===== src/rtl/stc0_bf_seq_pkg.sv =====
// Shared definitions for the stc0 butterfly-chain configuration sequencer:
// FSM state encoding, control-word field positions and twiddle table depth.
package stc0_bf_seq_pkg;

  // Sequencer states
  typedef enum logic [2:0] {
    ST_IDLE     = 3'd0,
    ST_CFG_LOAD = 3'd1,
    ST_SETTLE   = 3'd2,
    ST_LOAD     = 3'd3,
    ST_DRAIN    = 3'd4,
    ST_CFG_RUN  = 3'd5,
    ST_DONE     = 3'd6
  } seq_state_t;

  // Butterfly control word fields (RB_BFCTRL_* register layout)
  localparam int unsigned RB_BFCTRL_BFBYPASS = 0;
  localparam int unsigned RB_BFCTRL_TWWR     = 1;
  localparam int unsigned RB_BFCTRL_SCALE_LO = 2;
  localparam int unsigned RB_BFCTRL_SCALE_W  = 2;

  // Twiddle table depth of stage s in a 2^n_log2-point chain
  function automatic int unsigned tw_depth(input int unsigned n_log2, input int unsigned s);
    return 32'd1 << (n_log2 - s - 32'd1);
  endfunction

endpackage


===== src/rtl/stc0_bf_seq_cnt.sv =====
// Loadable down-counter with zero flag; times SETTLE, LOAD and DRAIN.
module stc0_bf_seq_cnt #(
  parameter int unsigned W = 8
) (
  input  logic         Clk,
  input  logic         Rst,
  input  logic         load,
  input  logic [W-1:0] load_val,
  input  logic         dec,
  output logic [W-1:0] count,
  output logic         zero_c
);

  // Load has priority over decrement; decrement saturates at zero
  always_ff @(posedge Clk or posedge Rst) begin
    if (Rst) begin
      count <= '0;
    end else if (load) begin
      count <= load_val;
    end else if (dec && (count != '0)) begin
      count <= count - W'(1);
    end
  end

  assign zero_c = (count == '0);

endmodule


===== src/rtl/stc0_bf_seq.sv =====
// Configuration sequencer for the stc0 FFT butterfly chain: loads each
// multiplier stage's twiddle SRAM through the chained data path, then writes
// every stage's run-mode control word with its scale field.
// Optional abort path is compiled in with STC0_BFSEQ_ABORT_EN.
module stc0_bf_seq
  import stc0_bf_seq_pkg::*;
#(
  parameter int unsigned NUM_POINTS_LOG2 = 10,
  parameter int unsigned DATA_WIDTH      = 17,
  parameter int unsigned TW_WIDTH        = 16,
  parameter int unsigned CTRLWRD_SZ      = 8
) (
  input  logic                         Clk,
  input  logic                         Rst,
  input  logic                         Start,
`ifdef STC0_BFSEQ_ABORT_EN
  input  logic                         Abort,
  output logic                         Aborted,
`endif
  input  logic [2*NUM_POINTS_LOG2-1:0] ScaleSched,
  output logic                         Busy,
  output logic                         Done,
  input  logic [2*TW_WIDTH-1:0]        TwData,
  input  logic                         TwValid,
  output logic                         TwReady,
  output logic [3:0]                   CtrlAddr,
  output logic [CTRLWRD_SZ-1:0]        CtrlWord,
  output logic                         CtrlValid,
  output logic [DATA_WIDTH-1:0]        Ar,
  output logic [DATA_WIDTH-1:0]        Ai,
  output logic [DATA_WIDTH-1:0]        Br,
  output logic [DATA_WIDTH-1:0]        Bi,
  output logic                         IngressValid
);

  localparam int unsigned N     = NUM_POINTS_LOG2;
  localparam int unsigned SW    = 4;
  localparam int unsigned CNT_W = NUM_POINTS_LOG2 + 1;

  localparam logic [CTRLWRD_SZ-1:0] BYP_WORD  = CTRLWRD_SZ'(1) << RB_BFCTRL_BFBYPASS;
  localparam logic [CTRLWRD_SZ-1:0] TWWR_WORD = CTRLWRD_SZ'(1) << RB_BFCTRL_TWWR;

  seq_state_t           state;
  logic [SW-1:0]        stage;
  logic [SW-1:0]        idx;
  logic [2*N-1:0]       sched_q;

  logic                 cnt_load;
  logic                 cnt_dec;
  logic [CNT_W-1:0]     cnt_val;
  logic [CNT_W-1:0]     cnt;
  logic                 cnt_zero;

  logic                 acc;
  logic                 last_acc;
  logic                 more_stages;
  logic                 abort_hit;
  logic                 aborted_q;
  logic [TW_WIDTH-1:0]  tw_r;
  logic [TW_WIDTH-1:0]  tw_i;

  assign tw_r        = TwData[2*TW_WIDTH-1:TW_WIDTH];
  assign tw_i        = TwData[TW_WIDTH-1:0];
  assign acc         = TwValid && TwReady;
  assign last_acc    = acc && (cnt == CNT_W'(1));
  assign more_stages = (32'(stage) + 32'd3) < N;

  // Sign-extend a twiddle component onto a data lane
  function automatic logic [DATA_WIDTH-1:0] sext(input logic [TW_WIDTH-1:0] v);
    return DATA_WIDTH'($signed(v));
  endfunction

  // Run-mode word for stage a; an aborted sequence bypasses every stage instead
  function automatic logic [CTRLWRD_SZ-1:0] run_word(input logic [2*N-1:0] sched,
                                                     input logic           byp,
                                                     input logic [SW-1:0]  a);
    logic [CTRLWRD_SZ-1:0] w;
    w = '0;
    if (byp) begin
      w = BYP_WORD;
    end else begin
      w[RB_BFCTRL_SCALE_LO +: RB_BFCTRL_SCALE_W] = sched[2*a +: 2];
    end
    return w;
  endfunction

  stc0_bf_seq_cnt #(
    .W (CNT_W)
  ) u_cnt (
    .Clk      (Clk),
    .Rst      (Rst),
    .load     (cnt_load),
    .load_val (cnt_val),
    .dec      (cnt_dec),
    .count    (cnt),
    .zero_c   (cnt_zero)
  );

  // Counter schedule: SETTLE s+2 cycles, LOAD D(s) accepts, DRAIN 2s+2 cycles
  always_comb begin
    cnt_load = 1'b0;
    cnt_dec  = 1'b0;
    cnt_val  = '0;
    case (state)
      ST_CFG_LOAD: begin
        if (idx == stage) begin
          cnt_load = 1'b1;
          cnt_val  = CNT_W'(stage) + CNT_W'(1);
        end
      end
      ST_SETTLE: begin
        if (cnt_zero) begin
          cnt_load = 1'b1;
          cnt_val  = CNT_W'(tw_depth(N, 32'(stage)));
        end else begin
          cnt_dec = 1'b1;
        end
      end
      ST_LOAD: begin
        if (last_acc) begin
          cnt_load = 1'b1;
          cnt_val  = CNT_W'({stage, 1'b1});
        end else if (acc) begin
          cnt_dec = 1'b1;
        end
      end
      ST_DRAIN: begin
        cnt_dec = !cnt_zero;
      end
      default: begin
      end
    endcase
  end

`ifdef STC0_BFSEQ_ABORT_EN
  assign abort_hit = Abort && (state != ST_IDLE) && !aborted_q;
  assign Aborted   = aborted_q;

  // Abort flag: set on the first abort of a sequence, cleared by the next Start
  always_ff @(posedge Clk or posedge Rst) begin
    if (Rst) begin
      aborted_q <= 1'b0;
    end else if ((state == ST_IDLE) && Start) begin
      aborted_q <= 1'b0;
    end else if (abort_hit) begin
      aborted_q <= 1'b1;
    end
  end
`else
  assign abort_hit = 1'b0;
  assign aborted_q = 1'b0;
`endif

  // Sequencer FSM; each output is set on the edge entering the cycle it applies to
  always_ff @(posedge Clk or posedge Rst) begin
    if (Rst) begin
      state        <= ST_IDLE;
      stage        <= '0;
      idx          <= '0;
      sched_q      <= '0;
      Busy         <= 1'b0;
      Done         <= 1'b0;
      TwReady      <= 1'b0;
      CtrlValid    <= 1'b0;
      CtrlAddr     <= '0;
      CtrlWord     <= '0;
      Ar           <= '0;
      Ai           <= '0;
      Br           <= '0;
      Bi           <= '0;
      IngressValid <= 1'b0;
    end else begin
      Done         <= 1'b0;
      IngressValid <= acc;
      if (acc) begin
        Ar <= sext(tw_r);
        Br <= sext(tw_r);
        Ai <= sext(tw_i);
        Bi <= sext(tw_i);
      end

      if (abort_hit) begin
        state     <= ST_CFG_RUN;
        stage     <= '0;
        idx       <= '0;
        TwReady   <= 1'b0;
        CtrlValid <= 1'b1;
        CtrlAddr  <= '0;
        CtrlWord  <= BYP_WORD;
      end else begin
        case (state)
          ST_IDLE: begin
            if (Start) begin
              state     <= ST_CFG_LOAD;
              sched_q   <= ScaleSched;
              stage     <= '0;
              idx       <= '0;
              Busy      <= 1'b1;
              CtrlValid <= 1'b1;
              CtrlAddr  <= '0;
              CtrlWord  <= TWWR_WORD;
            end
          end

          ST_CFG_LOAD: begin
            if (idx == stage) begin
              state     <= ST_SETTLE;
              CtrlValid <= 1'b0;
              CtrlAddr  <= '0;
              CtrlWord  <= '0;
            end else begin
              idx      <= idx + SW'(1);
              CtrlAddr <= idx + SW'(1);
              CtrlWord <= ((idx + SW'(1)) == stage) ? TWWR_WORD : BYP_WORD;
            end
          end

          ST_SETTLE: begin
            if (cnt_zero) begin
              state <= ST_LOAD;
            end
          end

          ST_LOAD: begin
            if (last_acc) begin
              state   <= ST_DRAIN;
              TwReady <= 1'b0;
            end else begin
              TwReady <= 1'b1;
            end
          end

          ST_DRAIN: begin
            if (cnt_zero) begin
              idx       <= '0;
              CtrlValid <= 1'b1;
              CtrlAddr  <= '0;
              if (more_stages) begin
                state    <= ST_CFG_LOAD;
                stage    <= stage + SW'(1);
                CtrlWord <= BYP_WORD;
              end else begin
                state    <= ST_CFG_RUN;
                stage    <= '0;
                CtrlWord <= run_word(sched_q, aborted_q, SW'(0));
              end
            end
          end

          ST_CFG_RUN: begin
            if (idx == SW'(N - 1)) begin
              state     <= ST_DONE;
              CtrlValid <= 1'b0;
              CtrlAddr  <= '0;
              CtrlWord  <= '0;
              Done      <= 1'b1;
            end else begin
              idx      <= idx + SW'(1);
              CtrlAddr <= idx + SW'(1);
              CtrlWord <= run_word(sched_q, aborted_q, idx + SW'(1));
            end
          end

          ST_DONE: begin
            state <= ST_IDLE;
            Busy  <= 1'b0;
          end

          default: begin
            state <= ST_IDLE;
          end
        endcase
      end
    end
  end

endmodule


===== config.mk =====
export PLATFORM = ihp-sg13g2
export DESIGN_NAME = stc0_bf_seq
export DESIGN_NICKNAME = d
export VERILOG_FILES = /design/src/rtl/stc0_bf_seq_pkg.sv /design/src/rtl/stc0_bf_seq_cnt.sv /design/src/rtl/stc0_bf_seq.sv
export SDC_FILE = /design/constraint.sdc
export NUM_CORES = 1
export LEC_CHECK = 0
export ABC_CLOCK_PERIOD_IN_PS = 2930
export BUFFER_PORTS_ARGS = -buffer_cell sg13g2_buf_4
export CAP_MARGIN = 10
export CORE_UTILIZATION = 53
export DETAILED_ROUTE_END_ITERATION = 6
export PLACE_DENSITY = 0.89
export SYNTH_ARGS = -nofsm -noshare
export SYNTH_HDL_FRONTEND = slang
export SYNTH_SLANG_ARGS = --single-unit

===== constraint.sdc =====
create_clock -name Clk -period 2.93 [get_ports Clk]
set_input_delay 0.586 -clock Clk [delete_from_list [all_inputs] [get_ports Clk]]
set_output_delay 0.586 -clock Clk [all_outputs]
set_load 0.02 [all_outputs]

* After elaboration in Yosys (flattened, before gate mapping)
Index checks and enable logic that the tools add are counted.
** Storage, ports and cells
- Register bits :: 91
- Input bits :: 56
- Word-level logic and storage cells :: 109
** Operators by class
- $add $sub $neg :: 7
- Order comparisons :: 1
- Equal/unequal tests :: 18
- Shift-type cells :: 2
- Muxes and demuxes :: 49
- Reduce and logical (&&, ||, !) cells :: 18
** Operator list (count)
- 4-bit 2-to-1 mux :: 10
- 11-bit 2-to-1 mux :: 3
- 11-bit case mux with 3 select lines :: 1
- 4-bit case mux with 4 select lines :: 2
- 8-bit case mux with 4 select lines :: 1
- 1-bit by 32-bit << shifter with 11-bit output, first input constant :: 1
- 3-bit 2-to-1 mux :: 7
- 20-bit by 6-bit indexed part select with 2-bit output :: 1
- 3-bit case mux with 6 select lines :: 1
- 8-bit 2-to-1 mux :: 2
- 2-bit != test, second input constant :: 8
- 1-bit 2-to-1 mux :: 13
- 11-bit by 1-bit == test with 1-bit output, second input constant :: 1
- 11-bit zero test :: 1
- 11-bit nonzero test :: 1
- 11-bit by 1-bit subtractor with 11-bit output, second input constant :: 1
- 5-bit 2-to-1 mux :: 2
- 5-bit AND reduction :: 2
- 3-bit == test, second input constant :: 3
- 4-bit by 1-bit adder with 4-bit output, second input constant :: 2
- 4-bit == test :: 2
- 4-bit case mux with 2 select lines :: 1
- 3-bit by 2-bit == test with 1-bit output, second input constant :: 2
- 1-bit case mux with 3 select lines :: 2
- 18 further kinds :: 25

* Logic depth before layout (Yosys ltp)
Gate-level depths: netlist (run 1).
- Depth in word-level cells :: 7
- Depth in mapped cells :: 9
- Gate-level depth less buffers :: 7

* Cells and area by module
A second synthesis (run 1) with hierarchy kept.
** Second synthesis, totals
- Cell total of the unflattened synthesis :: 450
- Area total of the unflattened synthesis :: 8090.3 µm²
** Modules (own cells, without submodules)
- stc0_bf_seq :: instances 1, cells an instance 367, area an instance 6834.8 µm²
- stc0_bf_seq_cnt :: instances 1, cells an instance 83, area an instance 1255.6 µm²

* Least setup slack after synthesis (run 1)
OpenSTA, ideal clock, no wires.
- Path kind :: in2reg
- From :: input TwValid
- To :: register u_cnt.count[1]
- Data arrival time :: 1.456 ns
- Slack :: 1.339 ns
- Cell stages on the path :: 9
- Cells stage by stage :: nand2_1 > inv_2 > and2_1 > buf_1 > nand3_1 > and2_2 > buf_8 > a221oi_1 > a221oi_1
** Between the ends
- Word-level cells in the longest chain between the ends :: 6
- Elaborated cells between the ends (all ways) :: 12
** RTL lines
- start, declared :: RTL line stc0_bf_seq.sv:24 : input logic TwValid,
- 1-bit logical AND (*) :: RTL line stc0_bf_seq.sv:64 : assign acc = TwValid && TwReady;
- 1-bit 2-to-1 mux or 1-bit logical AND (tied branches) :: RTL line stc0_bf_seq.sv:123, stc0_bf_seq.sv:65
- 1-bit 2-to-1 mux :: RTL line stc0_bf_seq.sv:120 : if (last_acc) begin
- 1-bit case mux with 3 select lines :: RTL line stc0_bf_seq.sv:104 : case (state)
- 1-bit logical AND :: RTL line stc0_bf_seq_cnt.sv:20 : end else if (dec && (count != '0)) begin
- 2-bit nonzero test (no line)
- end signal, assigned :: RTL line stc0_bf_seq_cnt.sv:19 : count <= load_val;
- end signal, assigned :: RTL line stc0_bf_seq_cnt.sv:21 : count <= count - W'(1);
- end, declared :: RTL line stc0_bf_seq_cnt.sv:10 : output logic [W-1:0] count,
Mark *: on every way between the ends. The rest lies on a longest branch, timed or not.
A chain may end at the register's enable or synchronous reset.

* Worst setup path in the final report (run 1)
- From :: register state[2]
- To :: register state[1]
** Between the ends
- Word-level cells in the longest chain between the ends :: 3
- Elaborated cells between the ends (all ways) :: 14
** RTL lines
- start, declared :: RTL line stc0_bf_seq.sv:43 : seq_state_t state;
- start signal, assigned :: RTL line stc0_bf_seq.sv:157 : state <= ST_IDLE;
- start signal, assigned :: RTL line stc0_bf_seq.sv:183 : state <= ST_CFG_RUN;
- start signal, assigned :: RTL line stc0_bf_seq.sv:194 : state <= ST_CFG_LOAD;
- 3-bit by 2-bit == test with 1-bit output (tied with other cells) :: RTL line stc0_bf_seq.sv:191 : case (state)
- 2-bit != test (no line)
- 6-bit AND reduction (no line)
Several ways; a longest one is shown, not always the timed one.

==> results of run 1 <==
worst register-to-register path, delay by kind of cell (launching register included):
| family | cells | stage delay, ns |
|---|---|---|
| flip-flops | 1 | 0.24 |
| buffers and inverters | 3 | 0.51 |
| AND/OR/NAND/NOR | 5 | 0.81 |
Yosys cell counts (4+ instances only):
| library cell | number |
|---|---|
| sg13g2_a21oi_1 | 28 |
| sg13g2_a221oi_1 | 5 |
| sg13g2_a22oi_1 | 8 |
| sg13g2_and2_1 | 9 |
| sg13g2_and3_1 | 5 |
| sg13g2_and4_1 | 4 |
| sg13g2_buf_1 | 59 |
| sg13g2_buf_8 | 4 |
| sg13g2_dfrbpq_1 | 86 |
| sg13g2_inv_1 | 19 |
| sg13g2_mux2_1 | 60 |
| sg13g2_nand2_1 | 34 |
| sg13g2_nand2b_1 | 11 |
| sg13g2_nand3_1 | 13 |
| sg13g2_nand4_1 | 8 |
| sg13g2_nor2_1 | 24 |
| sg13g2_nor2b_1 | 9 |
| sg13g2_nor3_1 | 12 |
| sg13g2_nor4_1 | 6 |
| sg13g2_o21ai_1 | 41 |
| sg13g2_or2_1 | 4 |
| sg13g2_or3_1 | 4 |
| sg13g2_xor2_1 | 4 |
state kept, by name, summed over array words and instances, names as in the netlist:
name / count
sched_q: 20
Bi: 16
Br: 16
u_cnt.count: 11
CtrlAddr: 4
CtrlWord: 4
idx: 4
stage: 3
state: 3
Busy: 1
CtrlValid: 1
Done: 1
IngressValid: 1
TwReady: 1
final cells by class:
class	instances	area (um2)
Sequential cell	86	4210
Tie cell	4	29.0
Fill cell	669	4650
Timing Repair Buffer	170	2220
Clock buffer	17	392
Multi-Input combinational cell	302	3430
Clock inverter	10	54.4
Inverter	20	111
report_power, final:
part / internal, W / total [W] / switching, W
logic: 0.000297 / 0.000641 / 0.000344
clock network: 0.000422 / 0.000731 / 0.000309
registers: 0.00170 / 0.00177 / 0.0000769
metrics by stage:
| stage | hold WS [ns] | instance area, um2 | instances | total power [W] |
|---|---|---|---|---|
| after floorplan | 0.259 | 8370 | 481 | 0.00223 |
| after global placement | 0.274 | 10000 | 582 | 0.00240 |
| after detailed placement | 0.283 | 10000 | 582 | 0.00242 |
| after CTS | 0.292 | 10400 | 609 | 0.00315 |
| after global routing | 0.306 | 10400 | 609 | 0.00327 |
| final | 0.288 | 10400 | 609 | 0.00314 |
placed cells by master (no fill, tap or decap):
master,n
sg13g2_nand3b_1,2
sg13g2_a21oi_1,28
sg13g2_and2_1,9
sg13g2_a221oi_1,5
sg13g2_dfrbpq_1,86
sg13g2_and4_1,4
sg13g2_buf_1,34
sg13g2_mux2_1,60
sg13g2_nor4_2,3
sg13g2_nor4_1,6
sg13g2_or3_1,4
sg13g2_nor2_1,24
sg13g2_xnor2_1,2
sg13g2_buf_4,137
sg13g2_and2_2,1
sg13g2_nor3_2,1
sg13g2_nor2b_1,9
sg13g2_xor2_1,4
sg13g2_nand2_1,34
sg13g2_o21ai_1,41
sg13g2_nand2b_1,11
sg13g2_a21o_1,1
sg13g2_inv_1,29
sg13g2_and3_1,5
sg13g2_buf_8,16
sg13g2_or2_1,4
sg13g2_nand4_1,8
sg13g2_tielo,4
sg13g2_or4_1,1
sg13g2_nand3_1,13
sg13g2_nand2_2,1
sg13g2_mux4_1,1
sg13g2_a22oi_1,8
sg13g2_nor3_1,12
sg13g2_inv_2,1
per-layer routing:
metal | GRT usage, % | vias up
Metal1 | - | 1943
Metal2 | 22.5 | 1767
Metal3 | 15.8 | 171
Metal4 | 0.0703 | 2
Metal5 | 0 | -
how the worst min path moves through the flow:
| stage | from | endpoint | slack (ns) | depth (start not counted) |
|---|---|---|---|---|
| floorplan | u_cnt.count[10]$_DFFE_PP0P_ | u_cnt.count[10]$_DFFE_PP0P_ | 0.26 | 2 |
| global placement | u_cnt.count[10]$_DFFE_PP0P_ | u_cnt.count[10]$_DFFE_PP0P_ | 0.27 | 2 |
| detailed placement | CtrlWord[0]$_DFFE_PP0P_ | CtrlWord[0]$_DFFE_PP0P_ | 0.28 | 2 |
| CTS | CtrlWord[0]$_DFFE_PP0P_ | CtrlWord[0]$_DFFE_PP0P_ | 0.29 | 2 |
| global route | u_cnt.count[10]$_DFFE_PP0P_ | u_cnt.count[10]$_DFFE_PP0P_ | 0.31 | 2 |
| finish | CtrlAddr[0]$_DFFE_PP0P_ | CtrlAddr[0]$_DFFE_PP0P_ | 0.29 | 2 |
kinds of logic (layout without fill, tap and decap cells):
family	after synthesis	in the layout	synth area share [%]
AO/OA/AOI/OAI	83	83	9.56
buffers and inverters	89	217	8.43
multiplexers	61	61	13.5
other	1	4	0.0869
AND/OR/NAND/NOR	152	152	16.9
XOR/XNOR	6	6	1.04
flip-flops	86	86	50.4
==> impl_metrics.py, run 1 <==
metrics = {
    "status": {
        "outcome": "finished with violations",
        "violations": "fanout limit",
    },
    "die": {
        "fp.dieW_um": 161,
        "rows": 32,
        "die_y_um": 161,
        "io_pins": 141,
        "design.core.area_um2": 15100,
        "initial_utilization_pct": 55.3,
        "fp.dieArea_um2": 25800,
        "tap-cell-count": 0,
    },
    "final_layout": {
        "fraction_of_final_layout_cells_sized_beyond_drive_strength_1_pct": 26.3,
        "antenna-diode-count": 0,
        "layout.core_utilization_pct": 69.2,
        "area_growth_syn_to_layout_pct": 25.1,
        "nNetsFinal": 657,
    },
    "critical_path": {
        "crit_path_top_delay_cell": "sg13g2_or4_1",
        "critPathRequiredTime_ns": 3.15,
        "worst_r2r_path_depth": 8,
        "timing_worst_setup_path_type": "flop to flop",
        "worstPathMaxFanout": 8,
        "reg2reg_slack_ns": 1.25,
        "critical_register_to_register_path_startpoint": "state[2]$_DFFE_PP0P_",
        "setup.worst_path.end_class": "flop",
        "worstSetupStartpoint": "state[2]$_DFFE_PP0P_",
        "crit_path_start_kind": "flop",
        "critical_path_cell_count": 8,
        "cpLargestDelayFamily": "simple AND/OR/NAND/NOR gates",
        "worst-endpoint-arrival_ns": 1.90,
        "critical_path.n_buffers_inverters": 3,
        "rr_endpoint": "state[1]$_DFFE_PP0P_",
        "worstPathCellList": "buf_1 > buf_1 > inv_1 > nor3_1 > nor3_1 > or4_1 > and2_1 > or3_1",
        "crit_path_end": "state[1]$_DFFE_PP0P_",
        "critical-path-max-stage-delay_ns": 0.26,
    },
    "detailed_routing": {
        "detail_route.wirelength.metal2_um": 8060,
        "wl_per_cell_um": 29.3,
        "dr_total_vias": 3883,
        "drt_drc_violations_left": 0,
        "detail_route.iter0.violations": 423,
        "detail_route.vias_per_cell": 6.38,
        "postRouteWirelength_um": 17800,
        "metal3_routed_wl_um": 8840,
        "detailroute.wirelength.metal4_um": 905,
        "top_layer": "Metal5",
        "first_pass_iters": 4,
        "postRouteAntennaNets": 0,
    },
    "timing": {
        "max_freq_mhz": 595,
        "slew_viol_final": 0,
        "clock_skew_ns": 0.00701,
        "rsz0062_at_grt": "no",
        "setup_viol": 0,
        "timing.setup.tns_ns": 0,
        "final.period_utilization_pct": 57.3,
        "worst_slew_margin_rel_pct": 84.2,
        "drv_fanout": 1,
        "finalWorstPathRequiredPeriod_ns": 1.68,
        "worst_setup_margin_ns": 1.25,
        "hold_viol_final": 0,
        "worst_slew_pin_slew_ns": 0.396,
    },
    "clock_network": {
        "clock_sinks": 86,
        "clkSlewWorstSetupHoldPaths_ns": 0.04,
        "clock_path_buffers": 2,
        "cts_setup_buffers": 0,
        "tritoncts.num_buffers": 17,
        "post_cts_hold_buffer_count": 0,
        "cts.root.buffer_cell": "sg13g2_buf_4",
        "post_cts.resized_instances": 0,
        "worst_skew_pair.late_latency_ns": 0.34,
        "cts_tree": "built",
        "cts-htree-levels": 4,
    },
    "place": {
        "gpl.final_weighted_congestion": 0.582,
        "portbufs": 136,
        "place_worst_setup_slack_ns": 1.04,
        "dp_hpwl_um": 14400,
    },
    "power": {
        "static-leakage-power_nw": 380,
        "cellPowerDensity_nw_per_um2": 301,
        "ir_worst_vdd_mv": 10.4,
    },
    "yosys": {
        "syn_area_um2": 8350,
        "syn-instance-count": 478,
        "yosys.area.top_type_share_pct": 50.4,
        "ys_types": 36,
        "synth_ff_type": "sg13g2_dfrbpq_1",
        "sequential_share_of_the_synthesized_area_pct": 50.4,
        "average_cell_area_after_synthesis_um2": 17.5,
        "synth_area_leaders": "sg13g2_dfrbpq_1, sg13g2_mux2_1, sg13g2_buf_1, sg13g2_o21ai_1, sg13g2_a21oi_1",
        "ff_latch_count_synth": 86,
        "synth.largest_area_cell": "sg13g2_dfrbpq_1",
        "yosys_warnings": 1,
    },
    "global_route": {
        "first_global_vias": 3878,
        "number_of_antenna_violations_at_the_first_check_in_global_routing": 0,
        "global_route.usage.total_pct": 9.41,
        "pin_count_of_the_biggest_net_entering_global_routing": 17,
        "global_route.overflow_total": 0,
        "wire_length_of_the_first_global_routing_pass_um": 27700,
    },
    "worst_hold_path": {
        "timing.hold.worst.class": "flop to flop",
    },
    "flow_run": {
        "maxCapViolations": 0,
    },
}
No activity file was read; power rests on OpenSTA's default activity.
==> run 2: changes to the inputs <==
--- a/config.mk
+++ b/config.mk
@@ -5,12 +5,12 @@
 export SDC_FILE = /design/constraint.sdc
 export NUM_CORES = 1
 export LEC_CHECK = 0
-export ABC_CLOCK_PERIOD_IN_PS = 2930
+export ABC_CLOCK_PERIOD_IN_PS = 1500
 export BUFFER_PORTS_ARGS = -buffer_cell sg13g2_buf_4
 export CAP_MARGIN = 10
-export CORE_UTILIZATION = 53
+export CORE_UTILIZATION = 48
 export DETAILED_ROUTE_END_ITERATION = 6
-export PLACE_DENSITY = 0.89
+export PLACE_DENSITY = 0.85
 export SYNTH_ARGS = -nofsm -noshare
 export SYNTH_HDL_FRONTEND = slang
 export SYNTH_SLANG_ARGS = --single-unit
==> constraint.sdc (replaced) <==
create_clock -name Clk -period 1.5 [get_ports Clk]
set_input_delay 0.3 -clock Clk [delete_from_list [all_inputs] [get_ports Clk]]
set_output_delay 0.3 -clock Clk [all_outputs]
set_load 0.02 [all_outputs]
==> run 2 against run 1 <==
Effect of this change: the flow still finishes with violations (fanout limit); clock skew rose by 0.0030 ns; sequential cell count did not move; sequential power is 95% higher.
==> impl_metrics.py, run 2 (synthesized netlist as in run 1, its figures left out) <==
metrics = {
    "global_route": {
        "wire_length_of_the_first_global_routing_pass_um": 27900,
        "global_route.overflow_total": 0,
        "number_of_antenna_violations_at_the_first_check_in_global_routing": 0,
        "use_metal2_pct": 21.1,
        "grt_util_metal3_pct": 14.6,
        "globalRoutemetal4Util_pct": 0.0982,
        "first_global_vias": 3964,
        "global_route.usage.total_pct": 8.76,
        "global_route.peak_usage_layer": "Metal2",
        "pin_count_of_the_biggest_net_entering_global_routing": 17,
    },
    "final_layout": {
        "area_growth_syn_to_layout_pct": 28.0,
        "antenna-diode-count": 0,
        "top_regs": "sched_q x20, Bi x16, Br x16",
        "largest_register_ff_count": 20,
        "nNetsFinal": 687,
        "fraction_of_final_layout_cells_sized_beyond_drive_strength_1_pct": 26.4,
        "most_common_cell_after_layout_fill_and_taps_aside": "sg13g2_buf_4",
        "final_cell_mix": "sg13g2_buf_4, sg13g2_dfrbpq_1, sg13g2_mux2_1, sg13g2_buf_1, sg13g2_o21ai_1",
        "fillerInstances": 811,
        "top_register": "sched_q",
    },
    "critical_path": {
        "worst-endpoint-arrival_ns": 1.63,
        "critPathRequiredTime_ns": 1.71,
        "critical-path-max-stage-delay_ns": 0.27,
        "worstPathCellList": "nor2b_1 > and2_1 > nand3_1 > nand4_1 > buf_4 > nand4_1 > a21oi_1",
        "timing_worst_setup_path_type": "flop to flop",
        "critical_path.most_common_cell": "sg13g2_nand4_1",
        "crit_path_start_kind": "flop",
        "worstPathMaxFanout": 8,
        "cpLargestDelayFamily": "simple AND/OR/NAND/NOR gates",
        "crit_path_top_delay_cell": "sg13g2_dfrbpq_1",
        "setup.worst_path.end_class": "flop",
        "critical_path.n_buffers_inverters": 1,
    },
    "power": {
        "cellPowerDensity_nw_per_um2": 579,
        "ir_worst_vdd_mv": 10.9,
        "static-leakage-power_nw": 476,
    },
    "die": {
        "design.core.area_um2": 16900,
        "fp.dieArea_um2": 27900,
        "tap-cell-count": 0,
        "rows": 34,
        "die_y_um": 167,
        "io_pins": 141,
        "fp.dieW_um": 167,
        "initial_utilization_pct": 49.4,
    },
    "timing": {
        "worst_setup_margin_ns": 0.0804,
        "setup_viol": 0,
        "hold_viol_final": 0,
        "worst_slew_pin_slew_ns": 0.320,
        "final.period_utilization_pct": 94.6,
        "finalWorstPathRequiredPeriod_ns": 1.42,
        "timing.setup.tns_ns": 0,
        "slew_viol_final": 0,
        "worst_slew_margin_rel_pct": 87.2,
        "clock_skew_ns": 0.0100,
        "drv_fanout": 1,
        "max_freq_mhz": 704,
    },
    "detailed_routing": {
        "first_pass_iters": 4,
        "detail_route.vias_per_cell": 6.13,
        "postRouteAntennaNets": 0,
        "postRouteWirelength_um": 17900,
        "wl_per_cell_um": 28.0,
        "dr_total_vias": 3917,
        "drt_drc_violations_left": 0,
        "detail_route.iter0.violations": 322,
    },
    "clock_network": {
        "clkSlewWorstSetupHoldPaths_ns": 0.04,
        "cts_tree": "built",
        "clock_path_buffers": 2,
        "clock_sinks": 86,
        "tritoncts.num_buffers": 17,
        "cts-htree-levels": 4,
        "worst_skew_pair.late_latency_ns": 0.34,
        "cts.root.buffer_cell": "sg13g2_buf_4",
    },
    "status": {
        "outcome": "finished with violations",
        "violations": "fanout limit",
    },
    "worst_hold_path": {
        "timing.hold.worst.class": "input port to flop",
    },
    "place": {
        "place_worst_setup_slack_ns": 0.0533,
        "gpl.final_weighted_congestion": 0.608,
        "dp_hpwl_um": 14500,
        "portbufs": 136,
    },
    "flow_run": {
        "maxCapViolations": 0,
    },
}
run 2: path summary, 6_finish.rpt:
check                                           start                         end  slack, ns  depth (start not counted)
max                        u_cnt.count[0]$_DFFE_PP0P_  u_cnt.count[9]$_DFFE_PP0P_       0.08                          7
min                                     ScaleSched[9]      sched_q[9]$_DFFE_PP0P_       0.15                          2
max reg2reg                u_cnt.count[0]$_DFFE_PP0P_  u_cnt.count[9]$_DFFE_PP0P_       0.08                          7
min reg2reg                   CtrlAddr[3]$_DFFE_PP0P_     CtrlAddr[3]$_DFFE_PP0P_       0.29                          2
max in group asynchronous                         Rst  u_cnt.count[7]$_DFFE_PP0P_       0.91                          4
min in group asynchronous                         Rst           Bi[2]$_DFFE_PP0P_       0.28                          3
run 2: area by class of cell:
class | instances | area [um2] | area share [%]
clock inverters | 10 | 54.4 | 0.509
tie cells | 4 | 29.0 | 0.272
flip-flops and latches | 86 | 4210 | 39.4
repair buffers | 200 | 2460 | 23.0
clock buffers | 17 | 392 | 3.67
inverters | 20 | 112 | 1.05
multi-input cells | 302 | 3430 | 32.1
run 2: power by group:
part | internal [W] | total, W | switching, W
Combinational | 0.000624 | 0.00132 | 0.000697
Sequential | 0.00331 | 0.00346 | 0.000147
Clock | 0.000824 | 0.00141 | 0.000589
run 2: metal layers:
metal   up-vias  routed length [um]  part of all wire, %
Metal4        2                 747                  4.2
Metal5        -                   3                0.017
Metal2     1782                8450                   47
Metal1     2003                   -                    -
Metal3      130                8710                   49
run 2: stage by stage:
| stage | std cells | instance area [um2] | hold slack [ns] | total power, W | utilization (%) |
|---|---|---|---|---|---|
| detailed placement | 607 | 10200 | 0.279 | 0.00476 | 60.3 |
| finish | 639 | 10700 | 0.147 | 0.00619 | 63.3 |
| floorplan | 481 | 8380 | 0.259 | 0.00435 | - |
| CTS | 634 | 10600 | 0.137 | 0.00618 | 63.0 |
| global placement | 607 | 10200 | 0.275 | 0.00472 | 60.3 |
| global route | 639 | 10700 | 0.0982 | 0.00644 | 63.3 |
run 2: what timing repair did:
item,CTS,global route
setup endpoints to repair,0,11
resized for setup,0,1
setup buffers,0,5
hold endpoints to repair,0,0
hold buffers,0,0
==> run 3: changes to the inputs <==
--- a/config.mk
+++ b/config.mk
@@ -8,9 +8,11 @@
 export ABC_CLOCK_PERIOD_IN_PS = 1500
 export BUFFER_PORTS_ARGS = -buffer_cell sg13g2_buf_4
 export CAP_MARGIN = 10
+export CORE_MARGIN = 20
 export CORE_UTILIZATION = 48
 export DETAILED_ROUTE_END_ITERATION = 6
 export PLACE_DENSITY = 0.85
+export RECOVER_POWER = 100
 export SYNTH_ARGS = -nofsm -noshare
 export SYNTH_HDL_FRONTEND = slang
 export SYNTH_SLANG_ARGS = --single-unit
==> run 3 against run 2 <==
Effect of this change: the flow still finishes with violations (fanout limit); sequential power hardly changed; fmax decreased by 0.16%; combinational power shrank 9.8%; die area is 6.1% higher; cell area shrank 6.0%; first-iteration DRC count down 12%; critical path depth down 1; hold slack improved by 0.0084 ns; clock-buffer cell count did not move; non-clock buffer count is 7 lower; critical endpoint is now CtrlWord[3]$_DFFE_PP0P_; largest cell class unchanged.
==> impl_metrics.py, run 3 (synthesized netlist as in run 1, its figures left out) <==
metrics = {
    "die": {
        "design.core.area_um2": 16900,
        "initial_utilization_pct": 49.4,
        "tap-cell-count": 0,
        "fp.dieW_um": 172,
        "fp.dieArea_um2": 29600,
        "rows": 34,
        "io_pins": 141,
        "die_y_um": 172,
    },
    "place": {
        "portbufs": 136,
        "dp_hpwl_um": 14400,
        "gpl.final_weighted_congestion": 0.521,
        "dp_cells": 602,
        "detailed_place.area_um2": 10200,
        "place_worst_setup_slack_ns": 0.0618,
    },
    "timing": {
        "drv_fanout": 1,
        "max_freq_mhz": 703,
        "final.period_utilization_pct": 94.8,
        "worst_setup_margin_ns": 0.0781,
        "clock_skew_ns": 0.00913,
        "worst_slew_pin_slew_ns": 0.259,
        "whs_ns": 0.156,
        "slew_viol_final": 0,
        "rsz0062_at_grt": "no",
        "hold_viol_final": 0,
        "worst_slew_margin_rel_pct": 89.7,
        "setup_viol": 0,
        "finalWorstPathRequiredPeriod_ns": 1.42,
        "timing.setup.tns_ns": 0,
    },
    "global_route": {
        "pin_count_of_the_biggest_net_entering_global_routing": 17,
        "first_global_vias": 3862,
        "global_route.usage.total_pct": 7.93,
        "globalRoutemetal4Util_pct": 0,
        "use_metal2_pct": 18.4,
        "grt_util_metal3_pct": 13.8,
        "wire_length_of_the_first_global_routing_pass_um": 26500,
        "global_route.peak_usage_layer": "Metal2",
        "global_route.overflow_total": 0,
        "number_of_antenna_violations_at_the_first_check_in_global_routing": 0,
    },
    "clock_network": {
        "post_cts_hold_buffer_count": 0,
        "cts_tree": "built",
        "worst_skew_pair.late_latency_ns": 0.33,
        "clock_path_buffers": 2,
        "cts.root.buffer_cell": "sg13g2_buf_4",
        "clock_sinks": 86,
        "clkSlewWorstSetupHoldPaths_ns": 0.04,
        "tritoncts.num_buffers": 17,
        "cts-htree-levels": 4,
    },
    "power": {
        "ir_worst_vdd_mv": 32.7,
        "internal_power_w": 0.00464,
        "combinationalPowerShare_pct": 19.6,
        "p_sw_share_pct": 23.3,
        "power_frac_clock_pct": 23.3,
        "seqPwrFrac_pct": 57.1,
        "net-switching-power_w": 0.00141,
        "cellPowerDensity_nw_per_um2": 601,
        "static-leakage-power_nw": 494,
    },
    "final_layout": {
        "area_growth_syn_to_layout_pct": 20.4,
        "top_regs": "sched_q x20, Bi x16, Br x16",
        "fin_area_um2": 10100,
        "nNetsFinal": 680,
        "final_cell_mix": "sg13g2_buf_1, sg13g2_dfrbpq_1, sg13g2_mux2_1, sg13g2_buf_4, sg13g2_o21ai_1",
        "antenna-diode-count": 0,
        "top_register": "sched_q",
        "fraction_of_final_layout_cells_sized_beyond_drive_strength_1_pct": 13.3,
        "most_common_cell_after_layout_fill_and_taps_aside": "sg13g2_buf_1",
        "finish.cell_count_without_fillers": 632,
        "largest_register_ff_count": 20,
    },
    "detailed_routing": {
        "wl_per_cell_um": 27.9,
        "first_pass_iters": 5,
        "detail_route.iter0.violations": 284,
        "drt_drc_violations_left": 0,
        "dr_total_vias": 3917,
        "postRouteWirelength_um": 17600,
        "detail_route.vias_per_cell": 6.20,
        "postRouteAntennaNets": 0,
    },
    "critical_path": {
        "setup.worst_path.end_class": "flop",
        "worstPathMaxFanout": 8,
        "critPathRequiredTime_ns": 1.72,
        "worst_r2r_path_depth": 6,
        "crit_path_start_kind": "flop",
        "timing_worst_setup_path_type": "flop to flop",
        "worst-endpoint-arrival_ns": 1.64,
    },
    "status": {
        "outcome": "finished with violations",
        "violations": "fanout limit",
    },
    "worst_hold_path": {
        "timing.hold.worst.class": "input port to flop",
        "min_delay_path_depth": 2,
    },
    "flow_run": {
        "maxCapViolations": 0,
    },
}
[run 3: cell types whose count changed in the layout (fill, tap and decap cells not counted), sizes merged]
cell	delta
dlygate4sd2	+1
buf	-8
[run 3: path summary, 6_finish.rpt]
kind / slack, ns / endpoint / startpoint
setup / recovery: 0.08 / CtrlWord[3]$_DFFE_PP0P_ / u_cnt.count[8]$_DFFE_PP0P_
hold / removal: 0.16 / sched_q[16]$_DFFE_PP0P_ / ScaleSched[16]
hold reg to reg: 0.28 / CtrlAddr[0]$_DFFE_PP0P_ / CtrlAddr[0]$_DFFE_PP0P_
setup reg to reg: 0.08 / CtrlWord[3]$_DFFE_PP0P_ / u_cnt.count[8]$_DFFE_PP0P_
min in group asynchronous: 0.45 / u_cnt.count[1]$_DFFE_PP0P_ / Rst
max in group asynchronous: 0.50 / CtrlValid$_DFFE_PP0P_ / Rst
[run 3: critical path: stages (launching register included)]
cell	delay [ns]
sg13g2_dfrbpq_1	0.20
sg13g2_nor4_2	0.26
sg13g2_nand3_1	0.12
sg13g2_o21ai_1	0.18
sg13g2_nand2_1	0.19
sg13g2_buf_1	0.19
sg13g2_mux2_1	0.16
[run 3: layout make-up]
| class | instances | area [um2] |
|---|---|---|
| tie cells | 4 | 29.0 |
| multi-input cells | 302 | 3440 |
| fillers | 895 | 6850 |
| inverters | 20 | 109 |
| clock inverters | 10 | 54.4 |
| repair buffers | 193 | 1810 |
| flip-flops and latches | 86 | 4210 |
| clock buffers | 17 | 392 |
[run 3: power groups by stage]
stage | clock, W | sequential (W) | combinational (W)
final | 0.00141 | 0.00345 | 0.00119
after global routing | 0.00154 | 0.00347 | 0.00128
after CTS | 0.00144 | 0.00346 | 0.00127
after detailed placement | 0 | 0.00349 | 0.00126
after global placement | 0 | 0.00349 | 0.00124
after floorplan | 0 | 0.00346 | 0.000888
[run 3: what timing repair did]
action / in CTS / in global routing
setup buffers: 0 / 3
gates resized for setup: 0 / 4
endpoints found under the setup margin: 0 / 13
[run 3: stage by stage]
| stage | utilization, % | power, W |
|---|---|---|
| 6_report | 59.5 | 0.00604 |
| 3_3_place_gp | 60.2 | 0.00472 |
| 4_1_cts | 62.9 | 0.00618 |
| 3_5_place_dp | 60.2 | 0.00475 |
| 2_1_floorplan | - | 0.00435 |
| 5_1_grt | 59.5 | 0.00629 |
[run 3: metal layers]
| metal | routed length [um] | up-vias |
|---|---|---|
| Metal4 | 698 | 2 |
| Metal3 | 9020 | 131 |
| Metal2 | 7880 | 1801 |
| Metal1 | - | 1983 |
| Metal5 | 20 | - |
